### config.mk
export PLATFORM = asap7
export DESIGN_NAME = pkt_rr_arb
export DESIGN_NICKNAME = d
export VERILOG_FILES = /design/src/rtl/pkt_rr_arb.sv
export SDC_FILE = /design/constraint.sdc
export NUM_CORES = 1
export LEC_CHECK = 0
export ABC_AREA = 1
export BUFFER_PORTS_ARGS = -buffer_cell BUFx2_ASAP7_75t_R
export CORE_AREA = 1 1 43.9 44.1
export CORNER = TC
export CTS_BUF_LIST = BUFx4_ASAP7_75t_R
export DETAILED_ROUTE_END_ITERATION = 10
export DIE_AREA = 0 0 44.9 45.1
export PLACE_DENSITY = 0.44
export SYNTH_ARGS = -nofsm -noshare
export SYNTH_HDL_FRONTEND = slang
export SYNTH_SLANG_ARGS = --single-unit
### constraint.sdc
# times in ps, capacitances in fF
create_clock -name clk -period 680 [get_ports clk]
set_input_delay 34 -clock clk [delete_from_list [all_inputs] [get_ports clk]]
set_output_delay 34 -clock clk [all_outputs]
set_load 0.5 [all_outputs]
### src/rtl/pkt_rr_arb.sv
// Packet-granular round-robin arbiter. Grants one upstream packet buffer at a
// time, drains it beat-by-beat up to its last word, and forwards beats through
// a single registered output slot with ready/valid backpressure.
module pkt_rr_arb #(
  parameter int unsigned NUM_SRC    = 4,
  parameter int unsigned DATA_WIDTH = 256,
  parameter int unsigned SRC_ID_W   = 2
) (
  input  logic                          clk,
  input  logic                          rst,
  input  logic [NUM_SRC-1:0]            src_pkt_avail,
  output logic [NUM_SRC-1:0]            src_rd_en,
  input  logic [NUM_SRC-1:0]            src_vld,
  input  logic [NUM_SRC-1:0]            src_lw,
  input  logic [NUM_SRC*DATA_WIDTH-1:0] src_pld,
  output logic                          out_vld,
  input  logic                          out_rdy,
  output logic                          out_lw,
  output logic [DATA_WIDTH-1:0]         out_pld,
  output logic [SRC_ID_W-1:0]           out_src,
  output logic                          proto_err
);

  typedef logic [SRC_ID_W-1:0] idx_t;
  typedef logic [SRC_ID_W:0]   wide_t;
  typedef enum logic [0:0] {StIdle, StXfer} state_e;

  localparam idx_t  LastIdx = idx_t'(NUM_SRC - 1);
  localparam wide_t NumSrcW = wide_t'(NUM_SRC);

  state_e state_q, state_d;
  idx_t   rr_ptr_q, rr_ptr_d;
  idx_t   grant_q, grant_d;

  logic                  out_vld_q, out_lw_q, proto_err_q, proto_err_d;
  logic [DATA_WIDTH-1:0] out_pld_q;
  idx_t                  out_src_q;

  logic                  slot_free, accept;
  logic [NUM_SRC-1:0]    grant_oh;
  logic                  grant_rd, grant_vld, grant_lw;
  logic [DATA_WIDTH-1:0] grant_pld;

  logic [2*NUM_SRC-1:0]  avail_dbl;
  logic [NUM_SRC-1:0]    avail_rot;
  logic                  pick_found;
  idx_t                  pick_off, pick;
  wide_t                 pick_sum;

  assign slot_free = !out_vld_q || out_rdy;

  // Rotate the availability vector so bit 0 corresponds to rr_ptr.
  assign avail_dbl = {src_pkt_avail, src_pkt_avail};
  assign avail_rot = NUM_SRC'(avail_dbl >> rr_ptr_q);

  // First available source at or after rr_ptr, wrapping modulo NUM_SRC.
  always_comb begin
    pick_found = 1'b0;
    pick_off   = '0;
    for (int i = 0; i < int'(NUM_SRC); i++) begin
      if (!pick_found && avail_rot[i]) begin
        pick_found = 1'b1;
        pick_off   = idx_t'(i);
      end
    end
    pick_sum = {1'b0, rr_ptr_q} + {1'b0, pick_off};
    if (pick_sum >= NumSrcW) begin
      pick_sum = pick_sum - NumSrcW;
    end
    pick = idx_t'(pick_sum);
  end

  // Decode the grant, drive read enables and select the granted source's beat.
  always_comb begin
    grant_pld = '0;
    for (int i = 0; i < int'(NUM_SRC); i++) begin
      grant_oh[i]  = (grant_q == idx_t'(i));
      src_rd_en[i] = (state_q == StXfer) && slot_free && grant_oh[i];
      if (grant_oh[i]) begin
        grant_pld = src_pld[i*DATA_WIDTH +: DATA_WIDTH];
      end
    end
    grant_rd  = |(src_rd_en & grant_oh);
    grant_vld = |(src_vld & grant_oh);
    grant_lw  = |(src_lw & grant_oh);
  end

  assign accept = (state_q == StXfer) && grant_rd && grant_vld;

  // Sticky error: a pop nobody asked for, or a granted read that produced no beat.
  assign proto_err_d = proto_err_q || (|(src_vld & ~src_rd_en)) ||
                       ((state_q == StXfer) && grant_rd && !grant_vld);

  // Next-state logic for arbitration and packet draining.
  always_comb begin
    state_d  = state_q;
    grant_d  = grant_q;
    rr_ptr_d = rr_ptr_q;
    unique case (state_q)
      StIdle: begin
        if (pick_found) begin
          grant_d = pick;
          state_d = StXfer;
        end
      end
      StXfer: begin
        if (accept && grant_lw) begin
          state_d  = StIdle;
          rr_ptr_d = (grant_q == LastIdx) ? '0 : grant_q + idx_t'(1);
        end
      end
      default: state_d = StIdle;
    endcase
  end

  // Arbitration state registers.
  always_ff @(posedge clk or posedge rst) begin
    if (rst) begin
      state_q     <= StIdle;
      rr_ptr_q    <= '0;
      grant_q     <= '0;
      proto_err_q <= 1'b0;
    end else begin
      state_q     <= state_d;
      rr_ptr_q    <= rr_ptr_d;
      grant_q     <= grant_d;
      proto_err_q <= proto_err_d;
    end
  end

  // Output slot: load on accept, otherwise drain when egress is ready.
  always_ff @(posedge clk or posedge rst) begin
    if (rst) begin
      out_vld_q <= 1'b0;
      out_lw_q  <= 1'b0;
      out_pld_q <= '0;
      out_src_q <= '0;
    end else if (accept) begin
      out_vld_q <= 1'b1;
      out_lw_q  <= grant_lw;
      out_pld_q <= grant_pld;
      out_src_q <= grant_q;
    end else if (out_rdy) begin
      out_vld_q <= 1'b0;
    end
  end

  assign out_vld   = out_vld_q;
  assign out_lw    = out_lw_q;
  assign out_pld   = out_pld_q;
  assign out_src   = out_src_q;
  assign proto_err = proto_err_q;

endmodule

==> impl_metrics.env, run 1 <==
export IMPL_cpMostUsedCell="BUFx2"
export IMPL_start_util=0.152
export IMPL_power_density_nw_per_um2=9600
export IMPL_clk_path_buf_depth=3
export IMPL_max_slew_margin_rel=-0.00195
export IMPL_final_hold_violation_count=17
export IMPL_nNetsFinal=6346
export IMPL_grt_pass1_wl_mm=23.7
export IMPL_setup_tns_ps=0
export IMPL_end_kind="flop"
export IMPL_fin_worst_skew_ps=7.09
export IMPL_period_needed_ps=608
export IMPL_yosys_register_bits=266
export IMPL_grt_max_degree=107
export IMPL_multi_input_area_um2=141
export IMPL_core_area_um2=1840
export IMPL_cp_cell_sequence="AND2x4 -> BUFx6f -> BUFx3 -> AOI21x1 -> BUFx2 -> AO221x1 -> BUFx2 -> BUFx2 -> BUFx2 -> OAI21x1 -> BUFx2"
export IMPL_cts_tree="built"
export IMPL_ys_seq_area_frac=0.360
export IMPL_min_path_type="in2reg"
export IMPL_gr_total_overflow=0
export IMPL_wl_mm=18.7
export IMPL_rsz0062_at_grt="no"
export IMPL_dr_total_vias=37900
export IMPL_syn_area_per_cell_um2=0.134
export IMPL_arrival_ps=699
export IMPL_grt_pass1_vias=30600
export IMPL_syn_area_um2=280
export IMPL_ios=1304
export IMPL_finalCritPeriodShare=0.894
export IMPL_drive_gt1_frac=0.608
export IMPL_die_w_um=44.9
export IMPL_cts_htree_levels=2
export IMPL_insertion_delay_ps=110
export IMPL_drt_vias_per_instance=6.60
export IMPL_die_area_um2=2020
export IMPL_maxCapViolations=0
export IMPL_antenna_left=0
export IMPL_critPathKind="reg2reg"
export IMPL_crit_fanout=79
export IMPL_yosysWarnings=1
export IMPL_worst_path_buf_inv=7
export IMPL_critPathLaunchType="flop"
export IMPL_r2r_end="out_pld[122]"
export IMPL_endpoint="out_pld[122]"
export IMPL_cts_sinks=266
export IMPL_synth_cell_types=29
export IMPL_drtIter0Drc=691
export IMPL_rows=159
export IMPL_r2r_slack_ps=72
export IMPL_drt_pass1_iterations=7
export IMPL_cp_required_ps=771
export IMPL_synthCells=2084
export IMPL_post_cts_setup_buffers=0
export IMPL_post_drt_wl_per_cell_um=3.26
export IMPL_place_gp_congestion=0.605
export IMPL_dp_hpwl_mm=14.7
export IMPL_p_leak_uw=0.404
export IMPL_clock_root_buffer="BUFx4"
export IMPL_reg2reg_from="grant_q[1]"
export IMPL_max_stage_delay_ps=100
export IMPL_die_height_um=45.1
export IMPL_drc=0
export IMPL_setup_viol=0
export IMPL_violations="hold timing, slew limit"
export IMPL_vdd_drop_max_uv=5250
export IMPL_grtUsageTotal=0.103
export IMPL_cp_slowest_cell="DFFASRHQNx1"
export IMPL_cpLargestDelayFamily="buffers and inverters"
export IMPL_register_area_um2=101
export IMPL_drv_slew=3
export IMPL_startpoint="grant_q[1]"
export IMPL_status="complete, but fails checks"
export IMPL_postCtsHoldBufs=800
export IMPL_port_buffers=1303
export IMPL_r2r_cells=11
export IMPL_worst_path_stages=11
export IMPL_timing_hold_ws_ps=-3.44
export IMPL_tightestPinTransition_ps=321
export IMPL_max_freq_mhz=1650
export IMPL_area_delta_synth_final_pct=87.6
export IMPL_antennaDiodeCount=0
export IMPL_numCtsBuffers=55
export IMPL_clk_pin_slew_ps=19
export IMPL_fillers=9271
==> worst reg2reg max path: stages (launching register included) <==
cell and delay (ps):
DFFASRHQNx1 100, AND2x4 61, BUFx6f 63, BUFx3 164, AOI21x1 57, BUFx2 30
AO221x1 28, BUFx2 21, BUFx2 17, BUFx2 19, OAI21x1 7, BUFx2 21
==> cell families after synthesis <==
logic type / synth area share
other: 0.000156
AO/OA/AOI/OAI: 0.475
buffers and inverters: 0.135
AND/OR/NAND/NOR: 0.0297
flip-flops: 0.360
==> Yosys cell counts <==
master	count	area (um^2)
INVx3	3	0.219
NOR3x1	4	0.642
NOR2x1	22	1.92
AO22x1	37	4.86
NAND3x1	1	0.160
AOI22x1	220	32.1
TIEHIx1	1	0.0437
BUFx2	155	11.3
NAND2x1	14	1.22
AND2x4	2	0.292
OAI21x1	242	28.2
AO22x2	2	0.292
AOI211x1	1	0.175
OA21x2	3	0.306
BUFx6f	9	1.31
OR5x1	1	0.117
DFFASRHQNx1	266	101
INVx1	494	21.6
AO21x1	45	3.94
INVx2	3	0.175
AOI21x1	222	25.9
BUFx4f	1	0.117
AO221x1	256	37.3
NAND2x2	1	0.146
AND3x1	1	0.0875
BUFx3	35	3.06
INVx4	1	0.0875
AND2x2	41	3.59
NOR2x2	1	0.146
==> worst min path at each step <==
stage / startpoint / depth (start not counted) / to / slack [ps]
floorplan: out_rdy / 2 / out_vld / 47
global route: src_pld[276] / 6 / out_pld[20] / -18
detailed placement: out_pld[210] / 1 / out_pld[210] / 56
CTS: src_pld[447] / 3 / out_pld[191] / -49
finish: src_pld[79] / 6 / out_pld[79] / -3
global placement: out_pld[57] / 1 / out_pld[57] / 57
==> area by class of cell <==
type,instances,area share
repair buffers,3101,0.436
multi-input cells,1116,0.269
inverters,501,0.0426
well taps,398,0.0221
flip-flops and latches,266,0.192
clock buffers,77,0.0149
tie cells,266,0.0221
clock inverters,11,0.00125
==> flip-flops by register name, summed over array words and instances, names as in the netlist <==
register	flops
grant_q	2
out_lw	1
proto_err	1
out_vld	1
state_q	1
out_src	2
out_pld	256
rr_ptr_q	2
==> layout by cell type, fill, tap and decap left out, types with 2 or more instances in the layout <==
master          n
BUFx24          4
BUFx3          22
INVx8           2
AO22x1         37
NOR3x1          4
OAI21x1       242
BUFx6f         10
TIEHIx1       266
NAND2x1        14
AND2x2         41
AO221x1       256
AO21x1         45
INVx1         493
AOI22x1       220
INVx3           2
AO22x2          2
DFFASRHQNx1   266
NOR2x1         22
BUFx10          5
AOI21x1       222
AND2x4          2
BUFx4          77
BUFx2        3059
OA21x2          3
INVx2          13
==> metrics by stage <==
step | util | setup slack [ps] | instances | power (uW) | instance area (um^2)
finish | 0.286 | 72.3 | 5736 | 5050 | 526
global route | 0.286 | 64.5 | 5736 | 5260 | 526
global placement | 0.211 | 178 | 3887 | 3460 | 387
detailed placement | 0.211 | 175 | 3887 | 3480 | 387
floorplan | - | 287 | 2349 | 2760 | 292
CTS | 0.247 | 144 | 4775 | 4410 | 454
==> power by group <==
group / total (uW) / switching [uW] / internal, uW
logic: 3640 / 1720 / 1910
registers: 1000 / 193 / 811
clock network: 403 / 200 / 203
total: 5050 / 2120 / 2930
==> per-layer routing <==
layer  track usage  up-vias  wire, um  part of all wire
M6        0.000788       10        11           0.00059
M4          0.0708      811      2940              0.16
M7               0        -         0                 0
M3           0.187     3073      8310              0.44
M2           0.206    20400      6140              0.33
M5          0.0472       14      1290             0.069
M1               -    13600         -                 -
Power figures use the tool's default switching activity.
==> run 2: changes to the inputs <==
--- a/config.mk
+++ b/config.mk
@@ -7,12 +7,15 @@
 export LEC_CHECK = 0
 export ABC_AREA = 1
 export BUFFER_PORTS_ARGS = -buffer_cell BUFx2_ASAP7_75t_R
-export CORE_AREA = 1 1 43.9 44.1
+export CELL_PAD_IN_SITES_DETAIL_PLACEMENT = 0
+export CELL_PAD_IN_SITES_GLOBAL_PLACEMENT = 1
+export CORE_AREA = 1 1 44 44.2
 export CORNER = TC
 export CTS_BUF_LIST = BUFx4_ASAP7_75t_R
 export DETAILED_ROUTE_END_ITERATION = 10
-export DIE_AREA = 0 0 44.9 45.1
-export PLACE_DENSITY = 0.44
+export DIE_AREA = 0 0 45 45.2
+export HOLD_SLACK_MARGIN = 8.0
+export PLACE_DENSITY = 0.52
 export SYNTH_ARGS = -nofsm -noshare
 export SYNTH_HDL_FRONTEND = slang
 export SYNTH_SLANG_ARGS = --single-unit
==> run 2 against run 1 <==
  * The run ends with hold timing unresolved
  * Clock skew decreased by 0.70 ps
  * Power about the same
  * Largest cell class unchanged
  * Largest power group unchanged
  * Fmax increased by 0.62%
  * Count of clock-buffer cells in the layout decreased by 2
  * Utilization about the same
  * First-iteration DRC count increased by 9.7%
  * Worst hold slack got worse by 3.9 ps
  * Final area increased by 0.19%
  * Non-clock buffer count increased by 8
==> impl_metrics.env, run 2 (synthesized netlist as in run 1, its figures left out) <==
export IMPL_max_freq_mhz=1660
export IMPL_cts_tree="built"
export IMPL_critPathKind="reg2reg"
export IMPL_crit_fanout=69
export IMPL_wl_m2_mm=6.10
export IMPL_dr_total_vias=37300
export IMPL_finalCritPeriodShare=0.888
export IMPL_gr_total_overflow=0
export IMPL_post_drt_wl_per_cell_um=3.16
export IMPL_wl_m3_mm=8.04
export IMPL_cts_htree_levels=2
export IMPL_drt_vias_per_instance=6.48
export IMPL_start_util=0.152
export IMPL_period_needed_ps=604
export IMPL_rsz0062_at_grt="no"
export IMPL_clk_pin_slew_ps=16
export IMPL_drive_gt1_frac=0.610
export IMPL_rows=159
export IMPL_final_cells=5753
export IMPL_r2r_slack_ps=76
export IMPL_cp_required_ps=773
export IMPL_maxCapViolations=0
export IMPL_setup_viol=0
export IMPL_clock_root_buffer="BUFx4"
export IMPL_die_w_um=45
export IMPL_wl_mm=18.2
export IMPL_utilization=0.286
export IMPL_r2r_cells=11
export IMPL_ios=1304
export IMPL_final_common_cell="BUFx2"
export IMPL_grt_max_degree=122
export IMPL_grt_pass1_wl_mm=23.3
export IMPL_antennaDiodeCount=0
export IMPL_critPathLaunchType="flop"
export IMPL_drv_slew=0
export IMPL_final_cell_mix="BUFx2 (3063), INVx1 (493), DFFASRHQNx1 (266), TIEHIx1 (266), AO221x1 (256)"
export IMPL_min_from="src_pld[423]"
export IMPL_violations="hold timing"
export IMPL_area_delta_synth_final_pct=88.0
export IMPL_core_area_um2=1840
export IMPL_drt_pass1_iterations=4
export IMPL_arrival_ps=698
export IMPL_status="complete, but fails checks"
export IMPL_r2r_end="out_pld[43]"
export IMPL_largest_reg_flops=256
export IMPL_setup_tns_ps=0
export IMPL_max_slew_margin_rel=0.0588
export IMPL_wl_m4_mm=2.72
export IMPL_tightestPinTransition_ps=301
export IMPL_place_gp_congestion=0.612
export IMPL_port_buffers=1303
export IMPL_insertion_delay_ps=112
export IMPL_fillers=9462
export IMPL_placed_cells=3892
export IMPL_vdd_drop_max_uv=4040
export IMPL_p_leak_uw=0.405
export IMPL_numCtsBuffers=58
export IMPL_grtUsageTotal=0.100
export IMPL_post_cts_setup_buffers=0
export IMPL_holdPathEnd="out_pld[167]"
export IMPL_timing_hold_ws_ps=-7.30
export IMPL_fin_worst_skew_ps=6.38
export IMPL_drtIter0Drc=758
export IMPL_clk_path_buf_depth=3
export IMPL_dp_hpwl_mm=14.3
export IMPL_postCtsHoldBufs=799
export IMPL_drc=0
export IMPL_final_hold_violation_count=103
export IMPL_die_area_um2=2030
export IMPL_antenna_left=0
export IMPL_reg2reg_from="grant_q[0]"
export IMPL_nNetsFinal=6357
export IMPL_power_density_nw_per_um2=9580
export IMPL_die_height_um=45.2
export IMPL_min_path_type="in2reg"
export IMPL_hold_depth=6
export IMPL_end_kind="flop"
export IMPL_cts_sinks=266
export IMPL_grt_pass1_vias=30300
-- run 2: cell count changes in the layout (fill, tap and decap cells not counted) --
cell	delta
BUFx3	+1
BUFx2	+4
BUFx6f	+3
BUFx24	-1
INVx2	+11
BUFx4	-2
BUFx10	+1
-- run 2: critical path, cell delays in order, from the launching register on --
cell and delay [ps]:
DFFASRHQNx1 97, AND2x4 75, AO22x2 46, OAI21x1 42, BUFx10 48, BUFx24 42, AO221x1 60, BUFx2 21
BUFx2 18, BUFx2 19, OAI21x1 7, BUFx2 23
-- run 2: per-layer routing --
layer  GRT usage  vias to the layer above  share of wire
M7             0                        -        0.00017
M6             0                        4              0
M5        0.0459                        8          0.073
M4        0.0670                      827           0.15
M3         0.184                     2805           0.44
M2         0.200                    20000           0.34
M1             -                    13600              -
-- run 2: per-stage QoR --
step,total power (uW),cell area [um^2],worst slack (ps)
floorplan,2760,292,287
global placement,3480,388,193
detailed placement,3490,388,190
CTS,4430,455,162
global route,5290,527,61.1
finish,5040,527,76.0
-- run 2: report_power, final --
group	switching (uW)	total [uW]	internal [uW]
sequential	190	1000	811
combinational	1720	3630	1910
clock	209	411	202
total	2120	5040	2920
-- run 2: cell type report --
type / instances / area (um^2) / area share
inverters: 501 / 22.4 / 0.0425
clock buffers: 75 / 7.65 / 0.0145
repair buffers: 3109 / 230 / 0.436
multi-input cells: 1116 / 141 / 0.268
flip-flops and latches: 266 / 101 / 0.191
tie cells: 266 / 11.6 / 0.0221
well taps: 398 / 11.6 / 0.0220
clock inverters: 22 / 1.30 / 0.00246
-- run 2: how the worst max path moves through the flow --
stage,slack (ps),cells past startpoint,start,endpoint
2_1_floorplan,287,1,rst,grant_q[0]
3_3_place_gp,193,6,grant_q[1],out_pld[88]
3_5_place_dp,190,6,grant_q[1],out_pld[88]
4_1_cts,162,9,grant_q[0],out_pld[33]
5_1_grt,61,11,grant_q[0],out_pld[43]
6_report,76,11,grant_q[0],out_pld[43]
==> run 3: changes to the inputs <==
==> config.mk (replaced) <==
export PLATFORM = asap7
export DESIGN_NAME = pkt_rr_arb
export DESIGN_NICKNAME = d
export VERILOG_FILES = /design/src/rtl/pkt_rr_arb.sv
export SDC_FILE = /design/constraint.sdc
export NUM_CORES = 1
export LEC_CHECK = 0
export BUFFER_PORTS_ARGS = -buffer_cell BUFx2_ASAP7_75t_R
export CELL_PAD_IN_SITES_DETAIL_PLACEMENT = 0
export CELL_PAD_IN_SITES_GLOBAL_PLACEMENT = 1
export CORE_AREA = 1 1 43 43.2
export CORNER = TC
export CTS_BUF_LIST = BUFx4_ASAP7_75t_R
export DETAILED_ROUTE_END_ITERATION = 10
export DIE_AREA = 0 0 44 44.2
export HOLD_SLACK_MARGIN = 8.0
export PLACE_DENSITY = 0.56
export SYNTH_ARGS = -nofsm -noshare
export SYNTH_HDL_FRONTEND = slang
export SYNTH_SLANG_ARGS = --single-unit
==> run 3 against run 2 <==
  * Sequential share of layout area is 0.85 points higher
  * Utilization hardly changed
  * Register-to-register slack better by 10 ps
  * Worst setup slack better by 10 ps
  * Flip-flop and latch count stayed put
  * Global-route usage is 0.31 points higher
  * Power is 3.4% lower
  * Final cell count is 1.3% lower
  * The flow now finishes without violations
  * Area after synthesis is 7.3% higher
==> impl_metrics.env, run 3 <==
export IMPL_final_common_cell="BUFx2"
export IMPL_period_needed_ps=594
export IMPL_post_drt_wl_per_cell_um=3.08
export IMPL_p_clk_frac=0.083
export IMPL_cp_required_ps=783
export IMPL_utilization=0.285
export IMPL_yosys_area_top_type="DFFASRHQNx1"
export IMPL_ios=1304
export IMPL_fillers=9128
export IMPL_worst_slack_ps=86.4
export IMPL_max_freq_mhz=1680
export IMPL_synth_top_flop_cell="DFFASRHQNx1"
export IMPL_rsz0062_at_grt="no"
export IMPL_drt_pass1_iterations=6
export IMPL_synth_xor_area_frac=0.000534
export IMPL_synthCells=2616
export IMPL_crit_fanout=60
export IMPL_antenna_left=0
export IMPL_async_flop_share=1.00
export IMPL_die_w_um=44
export IMPL_timing_hold_ws_ps=20.7
export IMPL_synthTopCellsByCount="AO21x1 (773), AND2x2 (515), INVx1 (272)"
export IMPL_drtIter0Drc=617
export IMPL_synth_compound_area_frac=0.332
export IMPL_status="finished clean"
export IMPL_start_util=0.170
export IMPL_yosys_register_bits=266
export IMPL_power_density_nw_per_um2=9660
export IMPL_setup_viol=0
export IMPL_p_int_uw=3100
export IMPL_final_cell_mix="BUFx2 (2507), AO21x1 (773), AND2x2 (515), INVx1 (269)"
export IMPL_insertion_delay_ps=114
export IMPL_grtUsageTotal=0.103
export IMPL_syn_area_per_cell_um2=0.115
export IMPL_drt_vias_per_instance=6.44
export IMPL_rows=156
export IMPL_clk_pin_slew_ps=17
export IMPL_synth_cell_types=29
export IMPL_vdd_drop_max_uv=3350
export IMPL_critPathLaunchType="flop"
export IMPL_yosys_area_share_simple=0.233
export IMPL_drc=0
export IMPL_drive_gt1_frac=0.696
export IMPL_comb_power_share=0.736
export IMPL_sw_frac_of_total=0.363
export IMPL_yosysTopAreaCellShare=0.335
export IMPL_p_seq_frac=0.180
export IMPL_syn_area_um2=301
export IMPL_yosysWarnings=1
export IMPL_ys_seq_area_frac=0.335
export IMPL_grt_pass1_vias=32900
export IMPL_place_ws_ps=149
export IMPL_dp_hpwl_mm=13.6
export IMPL_tightestPinTransition_ps=296
export IMPL_place_gp_congestion=0.602
export IMPL_antennaDiodeCount=0
export IMPL_gr_total_overflow=0
export IMPL_cts_htree_levels=2
export IMPL_max_slew_margin_rel=0.0757
export IMPL_grt_max_degree=160
export IMPL_cts_sinks=266
export IMPL_wl_mm=17.5
export IMPL_synthMostInstantiatedCell="AO21x1"
export IMPL_critPathKind="reg2reg"
export IMPL_p_leak_uw=0.407
export IMPL_area_delta_synth_final_pct=67.8
export IMPL_dr_total_vias=36600
export IMPL_arrival_ps=696
export IMPL_power_switching_uw=1770
export IMPL_cts_tree="built"
export IMPL_maxCapViolations=0
export IMPL_setup_tns_ps=0
export IMPL_die_height_um=44.2
export IMPL_synth_area_leaders="DFFASRHQNx1 (34%), AO21x1 (22%), AND2x2 (15%)"
export IMPL_nNetsFinal=6294
export IMPL_synth_comb_area_leader="compound AO/OA/AOI/OAI gates"
export IMPL_yosys_area_share_adder=0
export IMPL_clk_path_buf_depth=3
export IMPL_port_buffers=1303
export IMPL_end_kind="flop"
export IMPL_numCtsBuffers=56
export IMPL_min_path_type="in2reg"
export IMPL_die_area_um2=1940
export IMPL_grt_pass1_wl_mm=23.4
export IMPL_core_area_um2=1770
export IMPL_largest_reg_flops=256
export IMPL_fin_worst_skew_ps=10.3
export IMPL_finalCritPeriodShare=0.873
export IMPL_drv_slew=0
export IMPL_final_hold_violation_count=0
export IMPL_clock_root_buffer="BUFx4"
==> run 3: changes by cell type after synthesis, moves of 240 or more <==
cell	before	now
OA211x2	0	259
AO21x1	45	773
OR2x2	0	257
AND2x2	41	515
OAI21x1	242	2
AO221x1	256	1
==> run 3: layout make-up <==
class / instances / area [um^2] / share of cell area
Timing Repair Buffer: 2545 / 190 / 0.376
Tie cell: 266 / 11.6 / 0.0231
Tap cell: 391 / 11.4 / 0.0226
Sequential cell: 266 / 101 / 0.200
Inverter: 273 / 12.2 / 0.0242
Clock inverter: 16 / 0.977 / 0.00194
Clock buffer: 76 / 7.76 / 0.0154
Multi-Input combinational cell: 1847 / 170 / 0.337
==> run 3: metrics by stage <==
stage               total power [uW]  instance area [um^2]  std cells
floorplan                       3080                   312       2881
global placement                3720                   405       4376
detailed placement              3730                   405       4376
CTS                             4680                   479       5362
global route                    5100                   504       5680
finish                          4870                   504       5680
==> run 3: cell families (layout without fill, tap and decap cells) <==
family | Yosys count | in the layout
other | 1 | 266
DFF | 266 | 266
and+or+nand+nor | 798 | 798
AOI/OAI and AO/OA | 1048 | 1048
buffers and inverters | 502 | 2910
xor gates and xnor gates | 1 | 1
==> run 3: worst max-delay path, cell delays in order, from the launching register on <==
cell and delay, ps:
DFFASRHQNx1 102, INVx4 54, BUFx3 68, BUFx3 78
AO21x1 50, OR2x2 23, OA211x2 35, BUFx2 21
AO21x1 21, BUFx2 19
==> run 3: path summary, 6_finish.rpt <==
check | startpoint | to | slack (ps) | cells past startpoint
max | grant_q[0] | out_pld[82] | 86 | 9
min | src_pld[798] | out_pld[30] | 21 | 6
max reg2reg | grant_q[0] | out_pld[82] | 86 | 9
min reg2reg | out_src[1] | out_src[1] | 59 | 1
max in group asynchronous | rst | out_pld[176] | 550 | 8
min in group asynchronous | rst | out_pld[148] | 26 | 7
==> run 3: power by group through the flow <==
stage	clock (uW)	sequential (uW)	combinational, uW
2_1_floorplan	0	883	2200
3_3_place_gp	0	889	2830
3_5_place_dp	0	890	2840
4_1_cts	415	880	3390
5_1_grt	438	890	3770
6_report	407	880	3590
==> run 3: repair_timing <==
action,CTS,global route
setup buffers,0,0
endpoints found under the hold margin,362,81
hold buffers,894,311
setup endpoints to repair,0,0
==> run 3: metal layers <==
metal / vias to the layer above / routed length (um) / share of wire / GRT usage
M1: 13700 / - / - / -
M2: 19300 / 5810 / 0.33 / 0.201
M3: 2644 / 7170 / 0.41 / 0.181
M4: 900 / 2650 / 0.15 / 0.0697
M5: 18 / 1850 / 0.11 / 0.0622
M6: 14 / 29 / 0.0017 / 0.00132
M7: - / 0 / 0 / 0
